`src/rtl/ifetch_unit.sv`:
```
// Instruction fetch: PC -> one-deep registered request -> in-order responses -> registered queue.
// Accept-to-inst_valid is at least 3 cycles; pc_ready stalls on a pending request or when in-flight plus queued plus discarded entries reach DEPTH.
module ifetch_unit #(
    parameter int DEPTH = 2
) (
    input  logic        clk,
    input  logic        reset,
    input  logic [31:0] pc_in,
    input  logic        pc_valid,
    output logic        pc_ready,
    input  logic        flush,
    output logic        imem_req,
    output logic [31:0] imem_addr,
    input  logic        imem_gnt,
    input  logic        imem_rvalid,
    input  logic [31:0] imem_rdata,
    output logic        inst_valid,
    input  logic        inst_ready,
    output logic [31:0] inst_out,
    output logic [31:0] inst_pc,
    output logic [31:0] inst_pc4
);

    localparam int CW = $clog2(DEPTH + 1);
    localparam int PW = $clog2(DEPTH);

    logic          req_q, req_d;
    logic          doomed_q, doomed_d;
    logic [31:0]   addr_q, addr_d;
    logic [31:0]   req_pc_q, req_pc_d;
    logic [31:0]   opc_q [DEPTH];
    logic [PW-1:0] o_rd_q, o_rd_d, o_wr_q, o_wr_d;
    logic [CW-1:0] o_cnt_q, o_cnt_d;
    logic [CW-1:0] disc_q, disc_d;
    logic [31:0]   qd_q [DEPTH];
    logic [31:0]   qp_q [DEPTH];
    logic [PW-1:0] q_rd_q, q_rd_d, q_wr_q, q_wr_d;
    logic [CW-1:0] q_cnt_q, q_cnt_d;

    logic          accept, gnt, pop, resp_any, resp_drop, resp_take, push, opush;
    logic [CW+1:0] occ;
    logic [CW+1:0] disc_sum;

    always_comb begin
        occ       = (CW+2)'(q_cnt_q) + (CW+2)'(o_cnt_q) + (CW+2)'(disc_q);
        pc_ready  = !reset && !flush && !req_q && (occ < (CW+2)'(DEPTH));
        accept    = pc_valid && pc_ready;
        gnt       = req_q && imem_gnt;
        pop       = (q_cnt_q != '0) && inst_ready;
        resp_any  = imem_rvalid && ((disc_q != '0) || (o_cnt_q != '0));
        resp_drop = imem_rvalid && (disc_q != '0);
        resp_take = imem_rvalid && (disc_q == '0) && (o_cnt_q != '0);
        push      = resp_take && !flush;
        // A request already charged to discard by an earlier flush never becomes outstanding.
        opush     = gnt && !doomed_q && !flush;
        disc_sum  = (CW+2)'(disc_q) + (CW+2)'(o_cnt_q) + (CW+2)'(req_q && !doomed_q)
                    - (CW+2)'(resp_any);
    end

    always_comb begin
        req_d    = req_q;
        doomed_d = doomed_q;
        addr_d   = addr_q;
        req_pc_d = req_pc_q;
        o_rd_d   = o_rd_q;
        o_wr_d   = o_wr_q;
        o_cnt_d  = o_cnt_q;
        disc_d   = disc_q;
        q_rd_d   = q_rd_q;
        q_wr_d   = q_wr_q;
        q_cnt_d  = q_cnt_q;

        if (gnt) begin
            req_d    = 1'b0;
            doomed_d = 1'b0;
        end
        if (accept) begin
            req_d    = 1'b1;
            addr_d   = {pc_in[31:2], 2'b00};
            req_pc_d = pc_in;
        end

        if (flush) begin
            disc_d  = disc_sum[CW-1:0];
            o_rd_d  = '0;
            o_wr_d  = '0;
            o_cnt_d = '0;
            q_rd_d  = '0;
            q_wr_d  = '0;
            q_cnt_d = '0;
            if (req_q && !gnt) begin
                doomed_d = 1'b1;
            end
        end else begin
            if (resp_drop) begin
                disc_d = disc_q - CW'(1);
            end
            if (opush) begin
                o_wr_d = o_wr_q + PW'(1);
            end
            if (resp_take) begin
                o_rd_d = o_rd_q + PW'(1);
            end
            o_cnt_d = o_cnt_q + CW'(opush) - CW'(resp_take);
            if (pop) begin
                q_rd_d = q_rd_q + PW'(1);
            end
            if (push) begin
                q_wr_d = q_wr_q + PW'(1);
            end
            q_cnt_d = q_cnt_q + CW'(push) - CW'(pop);
        end
    end

    always_ff @(posedge clk or posedge reset) begin
        if (reset) begin
            req_q    <= 1'b0;
            doomed_q <= 1'b0;
            addr_q   <= '0;
            req_pc_q <= '0;
            o_rd_q   <= '0;
            o_wr_q   <= '0;
            o_cnt_q  <= '0;
            disc_q   <= '0;
            q_rd_q   <= '0;
            q_wr_q   <= '0;
            q_cnt_q  <= '0;
            for (int i = 0; i < DEPTH; i++) begin
                opc_q[i] <= '0;
                qd_q[i]  <= '0;
                qp_q[i]  <= '0;
            end
        end else begin
            req_q    <= req_d;
            doomed_q <= doomed_d;
            addr_q   <= addr_d;
            req_pc_q <= req_pc_d;
            o_rd_q   <= o_rd_d;
            o_wr_q   <= o_wr_d;
            o_cnt_q  <= o_cnt_d;
            disc_q   <= disc_d;
            q_rd_q   <= q_rd_d;
            q_wr_q   <= q_wr_d;
            q_cnt_q  <= q_cnt_d;
            if (opush) begin
                opc_q[o_wr_q] <= req_pc_q;
            end
            if (push) begin
                qd_q[q_wr_q] <= imem_rdata;
                qp_q[q_wr_q] <= opc_q[o_rd_q];
            end
        end
    end

    assign imem_req   = req_q;
    assign imem_addr  = addr_q;
    assign inst_valid = (q_cnt_q != '0);
    assign inst_out   = qd_q[q_rd_q];
    assign inst_pc    = qp_q[q_rd_q];
    assign inst_pc4   = inst_pc + 32'd4;

endmodule

```
`config.mk`:
```
export PLATFORM = ihp-sg13g2
export DESIGN_NAME = ifetch_unit
export DESIGN_NICKNAME = d
export VERILOG_FILES = /design/src/rtl/ifetch_unit.sv
export SDC_FILE = /design/constraint.sdc
export NUM_CORES = 1
export LEC_CHECK = 0
export ABC_AREA = 1
export BUFFER_PORTS_ARGS = -buffer_cell sg13g2_buf_2
export CORE_MARGIN = 35
export CORE_UTILIZATION = 45
export DETAILED_ROUTE_END_ITERATION = 10
export PLACE_DENSITY = 0.7
export SYNTH_ARGS = -nofsm -noshare
export SYNTH_HDL_FRONTEND = slang
export SYNTH_SLANG_ARGS = --single-unit
```
`constraint.sdc`:
```
create_clock -name clk -period 4.6 [get_ports clk]
set_input_delay 0.23 -clock clk [delete_from_list [all_inputs] [get_ports clk]]
set_output_delay 0.23 -clock clk [all_outputs]
set_load 0.1 [all_outputs]
```
## Word level (Yosys, flattened, before mapping)

Index checks and enable logic that the tools add are counted.

| cells by class | value |
|---|---|
| add/sub/neg operators | 15 |
| order comparisons | 7 |
| muxes and demuxes | 33 |
| bitwise operators | 4 |
| reductions and logical operators | 33 |

Operators by type and width:

| cell | number |
|---|---|
| 32-bit two-way mux | 11 |
| 64-bit bitwise mux | 3 |
| 32-bit demux with 1-bit select | 2 |
| 32-bit by 3-bit adder with 32-bit output (second input constant) | 1 |
| 2-bit nonzero test | 9 |
| 1-bit logical AND | 17 |
| 1-bit two-way mux | 13 |
| 2-bit greater-or-equal comparator (second input constant) | 4 |
| 2-bit two-way mux | 4 |
| 1-bit inverter with 2-bit output | 4 |
| 2-bit by 1-bit adder with 2-bit output | 3 |
| 2-bit by 1-bit subtractor with 2-bit output | 3 |
| 1-bit logical NOT | 5 |
| 1-bit adder (second input constant) | 4 |
| 3-bit by 2-bit adder with 4-bit output | 1 |
| 2-bit by 1-bit less-than comparator with 1-bit output (second input constant) | 2 |
| 4-bit by 2-bit less-than comparator with 1-bit output (second input constant) | 1 |
| 2-bit by 2-bit adder with 3-bit output | 1 |
| 2-bit adder | 1 |
| 2-bit logical NOT | 1 |
| 2-bit by 1-bit subtractor with 2-bit output (second input constant) | 1 |
| 1-bit logical OR | 1 |

| word-level totals | value |
|---|---|
| register bits after elaboration | 266 |

## Depth between registers and ports, before layout

Gate-level depths: netlist (run 1).

| logic depth | value |
|---|---|
| depth after elaboration | 7 |
| gate-level depth with buffers | 18 |

## Worst setup path before layout (run 1)

Ideal clock, no wire load.

| timing path | value |
|---|---|
| path kind | input-to-reg |
| start | input reset |
| end | register req_pc_q[7] |
| library setup time | 0.126 ns |
| arrival | 5.773 ns |
| slack | -1.299 ns |
| cell stages on the path | 8 |
| path buffers | 2 |
| path through | inv_1 nand4_1 nor3_1 nand2_1 buf_1 buf_1 nor2_1 a21oi_1 |

| on the way | value |
|---|---|
| longest elaborated chain between the ends | 5 |

Ends and longest elaborated chain:

| element | RTL line | RTL |
|---|---|---|
| start, declared | 7 | `input logic reset,` |
| 1-bit logical NOT (no source line) | - |  |
| 1-bit logical AND (3 in series) | 46 | `pc_ready = !reset && !flush && !req_q && (occ < (CW+2)'(DEPTH));` |
| via pc_ready | 10 | `output logic pc_ready,` |
| 1-bit logical AND | 47 | `accept = pc_valid && pc_ready;` |
| end signal, assigned | 137 | `req_pc_q <= req_pc_d;` |
| end, declared | 30 | `logic [31:0] req_pc_q, req_pc_d;` |

The timed path passes the listed nets, and every way through them passes these cells.
A chain may end at the register's enable or synchronous reset.

## Worst setup path after layout (run 1)

| timing path | value |
|---|---|
| start | register q_rd_q |
| end | output inst_pc4[31] |

| on the way | value |
|---|---|
| longest elaborated chain between the ends | 5 |

Ends and longest elaborated chain:

| element | RTL line | RTL |
|---|---|---|
| start, declared | 37 | `logic [PW-1:0] q_rd_q, q_rd_d, q_wr_q, q_wr_d;` |
| start signal, assigned | 142 | `q_rd_q <= q_rd_d;` |
| 1-bit inverter with 2-bit output (implied by the code) | 159 | `assign inst_pc = qp_q[q_rd_q];` |
| 32-bit two-way mux (implied by the code) (3 in series) | 159 |  |
| 32-bit by 3-bit adder with 32-bit output | 160 | `assign inst_pc4 = inst_pc + 32'd4;` |
| end, declared | 21 | `output logic [31:0] inst_pc4` |

Every way passes these cells. The select of a mux whose other input is x is not followed.

==> impl_results.md, run 1 <==
* Status: finished, final reports clean
* Synth cell types at 26
* Vias in the first global route at 8605
* Critical-path cell list: buf_1 > buf_1 > nand2_1 > nand2_2 > nand2_2 > nor3_2 > nand4_1 > nor3_2 > nand4_1 > nor3_2 > nand4_1 > nor2_2 > nand3_1 > nand2_1 > nand2_1 > buf_2
* Minimum clock period at 3.68 ns
* Max Clock Freq at 271 MHz
* Max Cap Violations at 0
* Total die area at 79000 um^2
* Max-fanout violation count at 0
* GPL Wtd Cong at 0.554
* Slew headroom at 0.828
* Drt initial violations at 288
* Worst path required time at 4.37 ns
* Largest net degree at the start of global routing at 9
* Reg2reg end: qd_q[39]
* Longest Clk Path Bufs at 3
* Crit Path Class: reg2out
* Hold Crit Start: imem_gnt
* Worst r2r src: o_cnt_q[0]
* CTS tree: done
* Synthesized instance count at about 1100
* # IOs at 202
* FP Rows at 55
* Util after Layout at 0.538
* Most frequent cells after synthesis: dfrbpq_1, inv_1, nand2_1, mux2_1, a21oi_1
* Class of the worst hold path: in2reg
* Startpoint class of the critical path: register
* Final Max Slew Viols at 0
* Setup_tns at 0 ns
* Dpl hpwl at 32900 um
* Clock Sinks at 236
* Tap Count at 0
* Tot GR Track Use at 0.0660
* # diodes at 0
* Register area at 11600 um^2
* Most common cell in the netlist: dfrbpq_1
* Wire per inst at 28.9 um
* FF+latch count, synth at around 240
* Post-synth top area share at 0.577
* Final WL at slightly above 40000 um
* Top_reg_cell synth: dfrbpq_1
* Synth warn at 1
* Share of cells above drive strength 1 at 0.184
* Synth area leader: dfrbpq_1
* Peak VDD IR at between 0.005 and 0.006 V
* TritonRoute pass-1 iters at 4
* Power consumption at 7.98 mW
* Worst Hold Depth at 2
* Unrepaired setup endpoints after global routing: false
* FILL cells at 2408
* # DRC at 0
* Setup Buffers After CTS at 0
* Slew @ Worst Pin at 0.430 ns
* CTS Root Cell: buf_8
* Grt ovf at 0
* First-pass GRT wire length at 61200 um
* Initial antenna violation count at 0
* Post-synthesis cell area at 20000 um^2
* CTS Buf Count at 39
* Initial Utilization at 0.457
* Crit path max fanout at 8
* Final worst-path cycle share at 0.801
* Reg clk slew, reported paths at 0.03 ns
* Via count at between 7000 and 8000
* Final Hold Vio Count at 0
* Pwr/cell area at 339 nW/um^2
* Post-DP Area at 21900 um^2
* Leakage at 1410 nW
* # H-tree levels at 3
* CTS resizes at 0
* Core Region at 43800 um^2
* Die width at around 280 um
* Die height at 281 um
* Synth area leaders: dfrbpq_1, mux2_1, a21oi_1, nand2_1, o21ai_1
* Avg Vias per Cell at 5.72
* PortBufs at between 150 and 200
* Arr. time, crit path at 3.45 ns
* Final instance area at around 24000 um^2
* Final setup viols at 0
* P&R area growth vs syn at 17.6%
* Mean post-synth cell area at 17.6 um^2
* Multi-input gate area at slightly below 7000 um^2
* CP endpoint kind: output pin
* Nets at 1467
* Sequential share of the synthesized area at 0.577
* R2R Setup Slk at 2.24 ns
* Worst-Skew Late Latency at 0.29 ns
* R2R cell count at 13
* ANT nets after route at 0
* Clock skew at 0.00702 ns
* # hold bufs at CTS at 0
* Hold endpoint: imem_req
* Max incr delay on CP at 0.36 ns
* CP max-delay cell: nand4_1
## cell type report
| type | instances | area share |
|---|---|---|
| clock buffers | 41 | 0.0706 |
| inverters | 143 | 0.0343 |
| flip-flops and latches | 236 | 0.491 |
| repair buffers | 314 | 0.112 |
| clock inverters | 1 | 0.000462 |
| multi-input cells | 660 | 0.291 |
| tie cells | 2 | 0.000616 |
## worst max-delay path, delay by kind of cell (launching register included)
family | cells | cell delay, ns
flip-flops | 1 | 0.25
AND/OR/NAND/NOR | 13 | 2.23
buffers and inverters | 3 | 0.68
## per-layer routing
layer | wire [um] | vias up | track usage
Metal1 | - | 4333 | -
Metal2 | 20000 | 3601 | 0.145
Metal3 | 20000 | 60 | 0.121
Metal4 | 338 | 0 | 0
Metal5 | 0 | - | 0
## cell usage in the layout, fill, tap and decap left out, types with 5 or more instances in the layout
master	synthesis	routed
buf_2	0	199
mux2_1	121	121
nor2_1	98	98
buf_8	0	9
nor3_1	7	7
xor2_1	5	5
dfrbpq_1	236	236
o21ai_1	107	107
a21oi_1	116	116
inv_1	142	141
xnor2_1	22	22
buf_1	91	115
nand2_2	6	6
buf_16	2	32
nand2_1	140	140
nor2b_1	9	9
nand3_1	8	8
## sequential cells by signal, indices dropped and copies added, names as in the netlist
register and cells:
opc_q 64, qd_q 64, qp_q 64, req_pc_q 32, disc_q 2, o_cnt_q 2
q_cnt_q 2, doomed_q 1, imem_req 1, o_rd_q 1, o_wr_q 1, q_rd_q 1
q_wr_q 1
## kinds of logic after synthesis
group | count (synthesis) | share of synthesized area
flip-flops | 236 | 0.577
XOR/XNOR | 27 | 0.0196
buffers and inverters | 239 | 0.0800
AND/OR/NAND/NOR | 286 | 0.111
other | 1 | 0.000362
multiplexers | 121 | 0.110
AO/OA/AOI/OAI | 226 | 0.103
## power by group
group | internal, mW | switching, mW
clock network | 1.15 | 0.595
registers | 3.41 | 0.148
logic | 0.580 | 2.10
total | 5.14 | 2.84
## metrics by stage
| step | setup WS, ns | instances | hold WS, ns |
|---|---|---|---|
| 3_3_place_gp | 1.34 | 1355 | 0.277 |
| 3_5_place_dp | 1.20 | 1355 | 0.281 |
| 6_report | 0.915 | 1397 | 0.102 |
| 4_1_cts | 0.861 | 1397 | 0.0727 |
| 5_1_grt | 0.616 | 1397 | 0.0712 |
| 2_1_floorplan | 0.582 | 1137 | 0.268 |
## worst max path at each step
stage / from / end / cells after the start
4_1_cts: q_rd_q / inst_pc4[31] / 16
6_report: q_rd_q / inst_pc4[31] / 16
3_3_place_gp: q_rd_q / inst_pc4[30] / 16
2_1_floorplan: reset / req_pc_q[7] / 8
5_1_grt: q_rd_q / inst_pc4[31] / 15
3_5_place_dp: q_rd_q / inst_pc4[31] / 16
Note: power is estimated with default switching activity, not from simulation.
==> inputs of run 2 (changes only) <==
- PLACE_DENSITY: 0.7 -> 0.68
- clock period: 4.6 -> 3.85 ns (I/O delays scaled with it)
==> run 2 against run 1 <==
Clock power grew 19%. Power grew 20%. Sequential share of layout area shrank 0.068 points. Register-to-register slack lost 0.53 ns. Worst setup slack lost 0.59 ns. Final area grew 0.14%. Core utilization grew 0.074 points. Largest cell class unchanged.
==> impl_results.md, run 2 (same netlist as run 1, synthesis figures left out) <==
* Reg2reg end: qd_q[28]
* Final Hold Vio Count at 0 (unchanged)
* Setup Buffers After CTS at 0 (unchanged)
* CTS Buf Count at 39 (unchanged)
* Tap Count at 0 (unchanged)
* Clock Sinks at 236 (unchanged)
* CP endpoint kind: output pin
* Die height at 281 um (unchanged)
* PortBufs at 199 (unchanged)
* Max-fanout violation count at 0 (unchanged)
* Final WL at 40200 um (-0.60%)
* Longest Clk Path Bufs at 3 (unchanged)
* Final worst-path cycle share at 0.916
* CP delay by family, top: simple AND/OR/NAND/NOR gates
* CP Capture Point: inst_pc4[31]
* GPL Wtd Cong at 0.557 (+0.58%)
* Wire per inst at 28.7 um (-0.89%)
* # IOs at 202 (unchanged)
* Max incr delay on CP at 0.40 ns (+0.04 ns)
* CP max-delay cell: nand4_1
* Worst path bufs/invs at 2 (-1)
* First-pass GRT wire length at 60600 um (-0.97%)
* Dpl ws at 0.629 ns (-0.567 ns)
* Setup_tns at 0 ns (unchanged)
* Crit path launch: q_rd_q
* Net Sw Frac at 0.356 (about the same)
* Tot GR Track Use at 0.0652 (-0.000744)
* ANT nets after route at 0 (unchanged)
* Worst Hold Depth at 2 (unchanged)
* Arr. time, crit path at 3.34 ns (-0.11 ns)
* P&R area growth vs syn at 17.8%
* Worst-Skew Late Latency at 0.29 ns (about the same)
* Power consumption at 9.54 mW (+20%)
* Share of cells above drive strength 1 at 0.183 (-0.000525)
* CTS resizes at 0 (unchanged)
* # diodes at 0 (unchanged)
* Initial Utilization at 0.457 (unchanged)
* Reg clk slew, reported paths at 0.02 ns (about the same)
* Worst path required time at 3.66 ns (-0.71 ns)
* R2R Setup Slk at 1.71 ns (-0.53 ns)
* Unrepaired setup endpoints after global routing: false
* Leakage at 1400 nW (-0.49%)
* Switching Power at 3.39 mW (+20%)
* # H-tree levels at 3 (unchanged)
* Via count at 8121 (+1.6%)
* Clock skew at 0.00911 ns (+0.00209 ns)
* Crit Path Class: reg2out
* Max Clock Freq at 283 MHz
* # hold bufs at CTS at 0 (unchanged)
* Total placed cells including tap cells at 1359 (+0.30%)
* FP Rows at 55 (unchanged)
* Dpl hpwl at 32400 um (-1.2%)
* Largest net degree at the start of global routing at 9 (unchanged)
* CTS Root Cell: buf_8
* Register area at 11600 um^2 (unchanged)
* Hold Crit Start: imem_gnt
* Startpoint class of the critical path: register
* FILL cells at 2437 (+1.2%)
* Worst r2r src: o_cnt_q[0]
* Peak VDD IR at 0.00548 V (+2.7%)
* R2R cell count at 12 (-1)
* Critical-path cell list: buf_1 > nand2_1 > nand2_2 > nand2_2 > nor3_2 > nand4_1 > nor3_2 > nand4_1 > nor3_2 > nand4_1 > nor2_2 > nand3_1 > nand2_1 > nand2_1 > buf_2
* Int Pwr at 6.15 mW (+20%)
* Avg Vias per Cell at 5.80 (+1.3%)
* Clock share of power at 0.220 (about the same)
* Initial antenna violation count at 0 (unchanged)
* Status: finished, final reports clean
* Multi-input gate area at 6870 um^2 (unchanged)
* Grt ovf at 0 (unchanged)
* Minimum clock period at 3.53 ns
* Total die area at 79000 um^2 (unchanged)
* TritonRoute pass-1 iters at 4 (unchanged)
* CTS tree: done
* Critical path depth at 15 (-1)
* Drt initial violations at 321 (+11%)
* Seq pwr share at 0.446 (about the same)
* Pwr/cell area at 404 nW/um^2 (+19%)
* Final Max Slew Viols at 0 (unchanged)
* Slew headroom at 0.826 (-0.00193)
* Class of the worst hold path: in2reg
* # DRC at 0 (unchanged)
* Slew @ Worst Pin at 0.435 ns (+0.00483 ns)
* Max Cap Violations at 0 (unchanged)
* Most frequent cells in the layout: dfrbpq_1, buf_2, inv_1, nand2_1, mux2_1
* Die width at 281 um (unchanged)
* Comb pwr share at 0.334 (about the same)
* Core Region at 43800 um^2 (unchanged)
* Largest regs: opc_q x64, qd_q x64, qp_q x64
* Nets at 1471 (+0.27%)
* Vias in the first global route at 8517 (-1.0%)
* Final setup viols at 0 (unchanged)
* Smallest setup slack after layout at 0.322 ns (-0.593 ns)
* Worst hold slack at 0.0595 ns (-0.0426 ns)
* Most common cell after layout, fill and taps aside: dfrbpq_1
* Crit path max fanout at 6 (-2)
* Post-route insts no fill at 1401 (+0.29%)
-- run 2: cell types whose count changed in the layout (fill, tap and decap cells not counted), sizes merged --
cell and delta:
buf +4
-- run 2: final cells by class --
cell class | count | area share
Clock buffer | 41 | 0.0705
Clock inverter | 1 | 0.000461
Inverter | 143 | 0.0344
Multi-Input combinational cell | 660 | 0.291
Sequential cell | 236 | 0.490
Tie cell | 2 | 0.000615
Timing Repair Buffer | 318 | 0.113
-- run 2: worst min-delay path by stage --
stage	endpoint
detailed placement	opc_q[34]
global route	qd_q[24]
floorplan	opc_q[32]
global placement	opc_q[52]
CTS	imem_req
finish	imem_req
-- run 2: metal layers --
metal / track usage / share of wire / routed length (um) / vias up
Metal1: - / - / - / 4350
Metal2: 0.142 / 0.49 / 19500 / 3686
Metal3: 0.120 / 0.50 / 20200 / 85
Metal4: 0 / 0.012 / 463 / 0
Metal5: 0 / 0 / 0 / -
-- run 2: through the flow --
stage	cell area [um^2]	utilization
after floorplan	20000	-
after global placement	21900	0.500
after detailed placement	21900	0.500
after CTS	23600	0.539
after global routing	23600	0.539
final	23600	0.539
-- run 2: power by group through the flow --
| stage | combinational [mW] | clock [mW] | sequential [mW] |
|---|---|---|---|
| finish | 3.19 | 2.09 | 4.26 |
| global route | 3.39 | 2.21 | 4.30 |
| CTS | 3.24 | 2.12 | 4.26 |
| detailed placement | 3.23 | 0 | 4.28 |
| global placement | 3.22 | 0 | 4.27 |
| floorplan | 2.58 | 0 | 4.23 |
==> inputs of run 3 (changes only) <==
- PLACE_DENSITY: 0.68 -> default
- PLACE_DENSITY_LB_ADDON: default -> 0.1
==> run 3 against run 2 <==
Final area is 0.16% higher. Combinational power about the same. Wire length barely moved. Core utilization grew 0.087 points. Worst hold slack worse by 0.0048 ns. Clock skew decreased by 0.0014 ns. Critical path depth grew 1. Global-route usage grew 0.059 points. First-iteration DRC count decreased by 8.1%. Die area unchanged. Maximum frequency is 8.4% higher. Via count shrank 1.8%. Largest power group unchanged.
==> impl_results.md, run 3 (same netlist as run 1, synthesis figures left out) <==
* Die width at 281 um (unchanged)
* Initial Utilization at 0.457 (unchanged)
* Reg clk slew, reported paths at 0.03 ns (about the same)
* Core Region at 43800 um^2 (unchanged)
* Final Hold Vio Count at 0 (unchanged)
* Minimum clock period at 3.25 ns (-0.275 ns)
* Largest regs: opc_q x64, qd_q x64, qp_q x64
* Critical-path cell list: buf_2 > buf_1 > nand2_1 > nor2b_1 > nor3_2 > nand4_1 > nor3_2 > nand4_1 > buf_4 > nor3_2 > nand4_1 > nor2_2 > nand3_1 > nand2_1 > nand2_1 > buf_2
* # hold bufs at CTS at 0 (unchanged)
* Worst hold slack at 0.0547 ns (-0.00481 ns)
* Wire per inst at 28.6 um (-0.25%)
* CTS Buf Count at 39 (unchanged)
* Final Max Slew Viols at 0 (unchanged)
* Grt ovf at 0 (unchanged)
* Clock Sinks at 236 (unchanged)
* Clock skew at 0.00770 ns (-0.00141 ns)
* Slew @ Worst Pin at 0.376 ns (-0.0590 ns)
* Via count at 7975 (-1.8%)
* Final worst-path cycle share at 0.845 (-0.0714)
* Status: finished, final reports clean
* Worst path bufs/invs at 4 (+2)
* CTS Root Cell: buf_8
* Arr. time, crit path at 3.06 ns (-0.28 ns)
* # IOs at 202 (unchanged)
* Class of the worst hold path: in2reg
* # DRC at 0 (unchanged)
* Max Clock Freq at 307 MHz (+8.4%)
* Nets at 1475 (+0.27%)
* Tap Count at 0 (unchanged)
* # H-tree levels at 3 (unchanged)
* PortBufs at 199 (unchanged)
* Worst-Skew Late Latency at 0.29 ns (about the same)
* Leakage at 1400 nW (-0.40%)
* Longest Clk Path Bufs at 3 (unchanged)
* Max Cap Violations at 0 (unchanged)
* Max-fanout violation count at 0 (unchanged)
* Peak VDD IR at 0.00954 V (+74%)
* GPL Wtd Cong at 0.543 (-2.5%)
* FILL cells at 2446 (+0.37%)
* CP max-delay cell: nand4_1
* Die height at 281 um (unchanged)
* # diodes at 0 (unchanged)
* Register area at 11600 um^2 (unchanged)
* Startpoint class of the critical path: register
* Final WL at 40200 um (about the same)
* Worst path required time at 3.66 ns (about the same)
* P&R area growth vs syn at 18.0%
* Vias in the first global route at 8681 (+1.9%)
* Most common cell after layout, fill and taps aside: dfrbpq_1
* Largest net degree at the start of global routing at 9 (unchanged)
* Most frequent cells in the layout: dfrbpq_1, buf_2, inv_1, nand2_1
* Unrepaired setup endpoints after global routing: false
* Crit path max fanout at 8 (+2)
* Pwr/cell area at 403 nW/um^2 (-0.36%)
* Initial antenna violation count at 0 (unchanged)
* Crit Path Class: reg2out
* Multi-input gate area at 6870 um^2 (unchanged)
* Final setup viols at 0 (unchanged)
* CP endpoint kind: output pin
* Total die area at 79000 um^2 (unchanged)
* Slew headroom at 0.850 (+0.0235)
* CTS resizes at 0 (unchanged)
* Setup Buffers After CTS at 0 (unchanged)
* Tot GR Track Use at 0.0658 (+0.000591)
* Dpl hpwl at 32400 um (about the same)
* TritonRoute pass-1 iters at 4 (unchanged)
* Setup_tns at 0 ns (unchanged)
* First-pass GRT wire length at 61100 um (+0.93%)
* Avg Vias per Cell at 5.68 (-2.1%)
* CP delay by family, top: simple AND/OR/NAND/NOR gates
* Share of cells above drive strength 1 at 0.184 (+0.000901)
* Max incr delay on CP at 0.31 ns (-0.09 ns)
* FP Rows at 55 (unchanged)
* CTS tree: done
* ANT nets after route at 0 (unchanged)
* Drt initial violations at 295 (-8.1%)
==> run 3: cell types whose count changed in the layout (fill, tap and decap cells not counted) <==
cell / change
buf_1: +2
buf_2: +1
buf_4: +1
==> run 3: layer usage <==
layer   wire length, um  up-vias  global-route usage  part of all wire
Metal2            19000     3592               0.138              0.47
Metal1                -     4358                   -                 -
Metal3            20900       25               0.124              0.52
Metal5                0        -                   0                 0
Metal4              320        0             0.00175            0.0080
==> run 3: power by group <==
group,internal (mW),switching [mW]
Clock,1.38,0.706
Sequential,4.07,0.176
Combinational,0.693,2.49
==> run 3: path summary, 6_finish.rpt <==
kind | start | to | slack (ns) | depth (start not counted)
max | q_rd_q | inst_pc4[31] | 0.60 | 16
min | imem_gnt | imem_req | 0.05 | 2
max reg2reg | o_cnt_q[0] | qd_q[39] | 1.75 | 12
min reg2reg | opc_q[13] | opc_q[13] | 0.29 | 2
max in group asynchronous | reset | qd_q[20] | 2.19 | 8
min in group asynchronous | reset | req_pc_q[14] | 0.30 | 3
==> run 3: final cells by class <==
class,count,area share
Clock buffer,41,0.0704
Clock inverter,1,0.000461
Inverter,143,0.0344
Multi-Input combinational cell,660,0.290
Sequential cell,236,0.489
Tie cell,2,0.000614
Timing Repair Buffer,322,0.115
==> run 3: per-stage QoR <==
step,util,area (um^2),setup slack (ns),power [mW],instances
floorplan,-,20000,0.574,6.81,1137
global placement,0.501,21900,0.719,7.49,1360
detailed placement,0.501,21900,0.617,7.51,1360
CTS,0.539,23600,0.278,9.61,1402
global route,0.540,23600,0.183,9.90,1405
finish,0.540,23600,0.597,9.52,1405
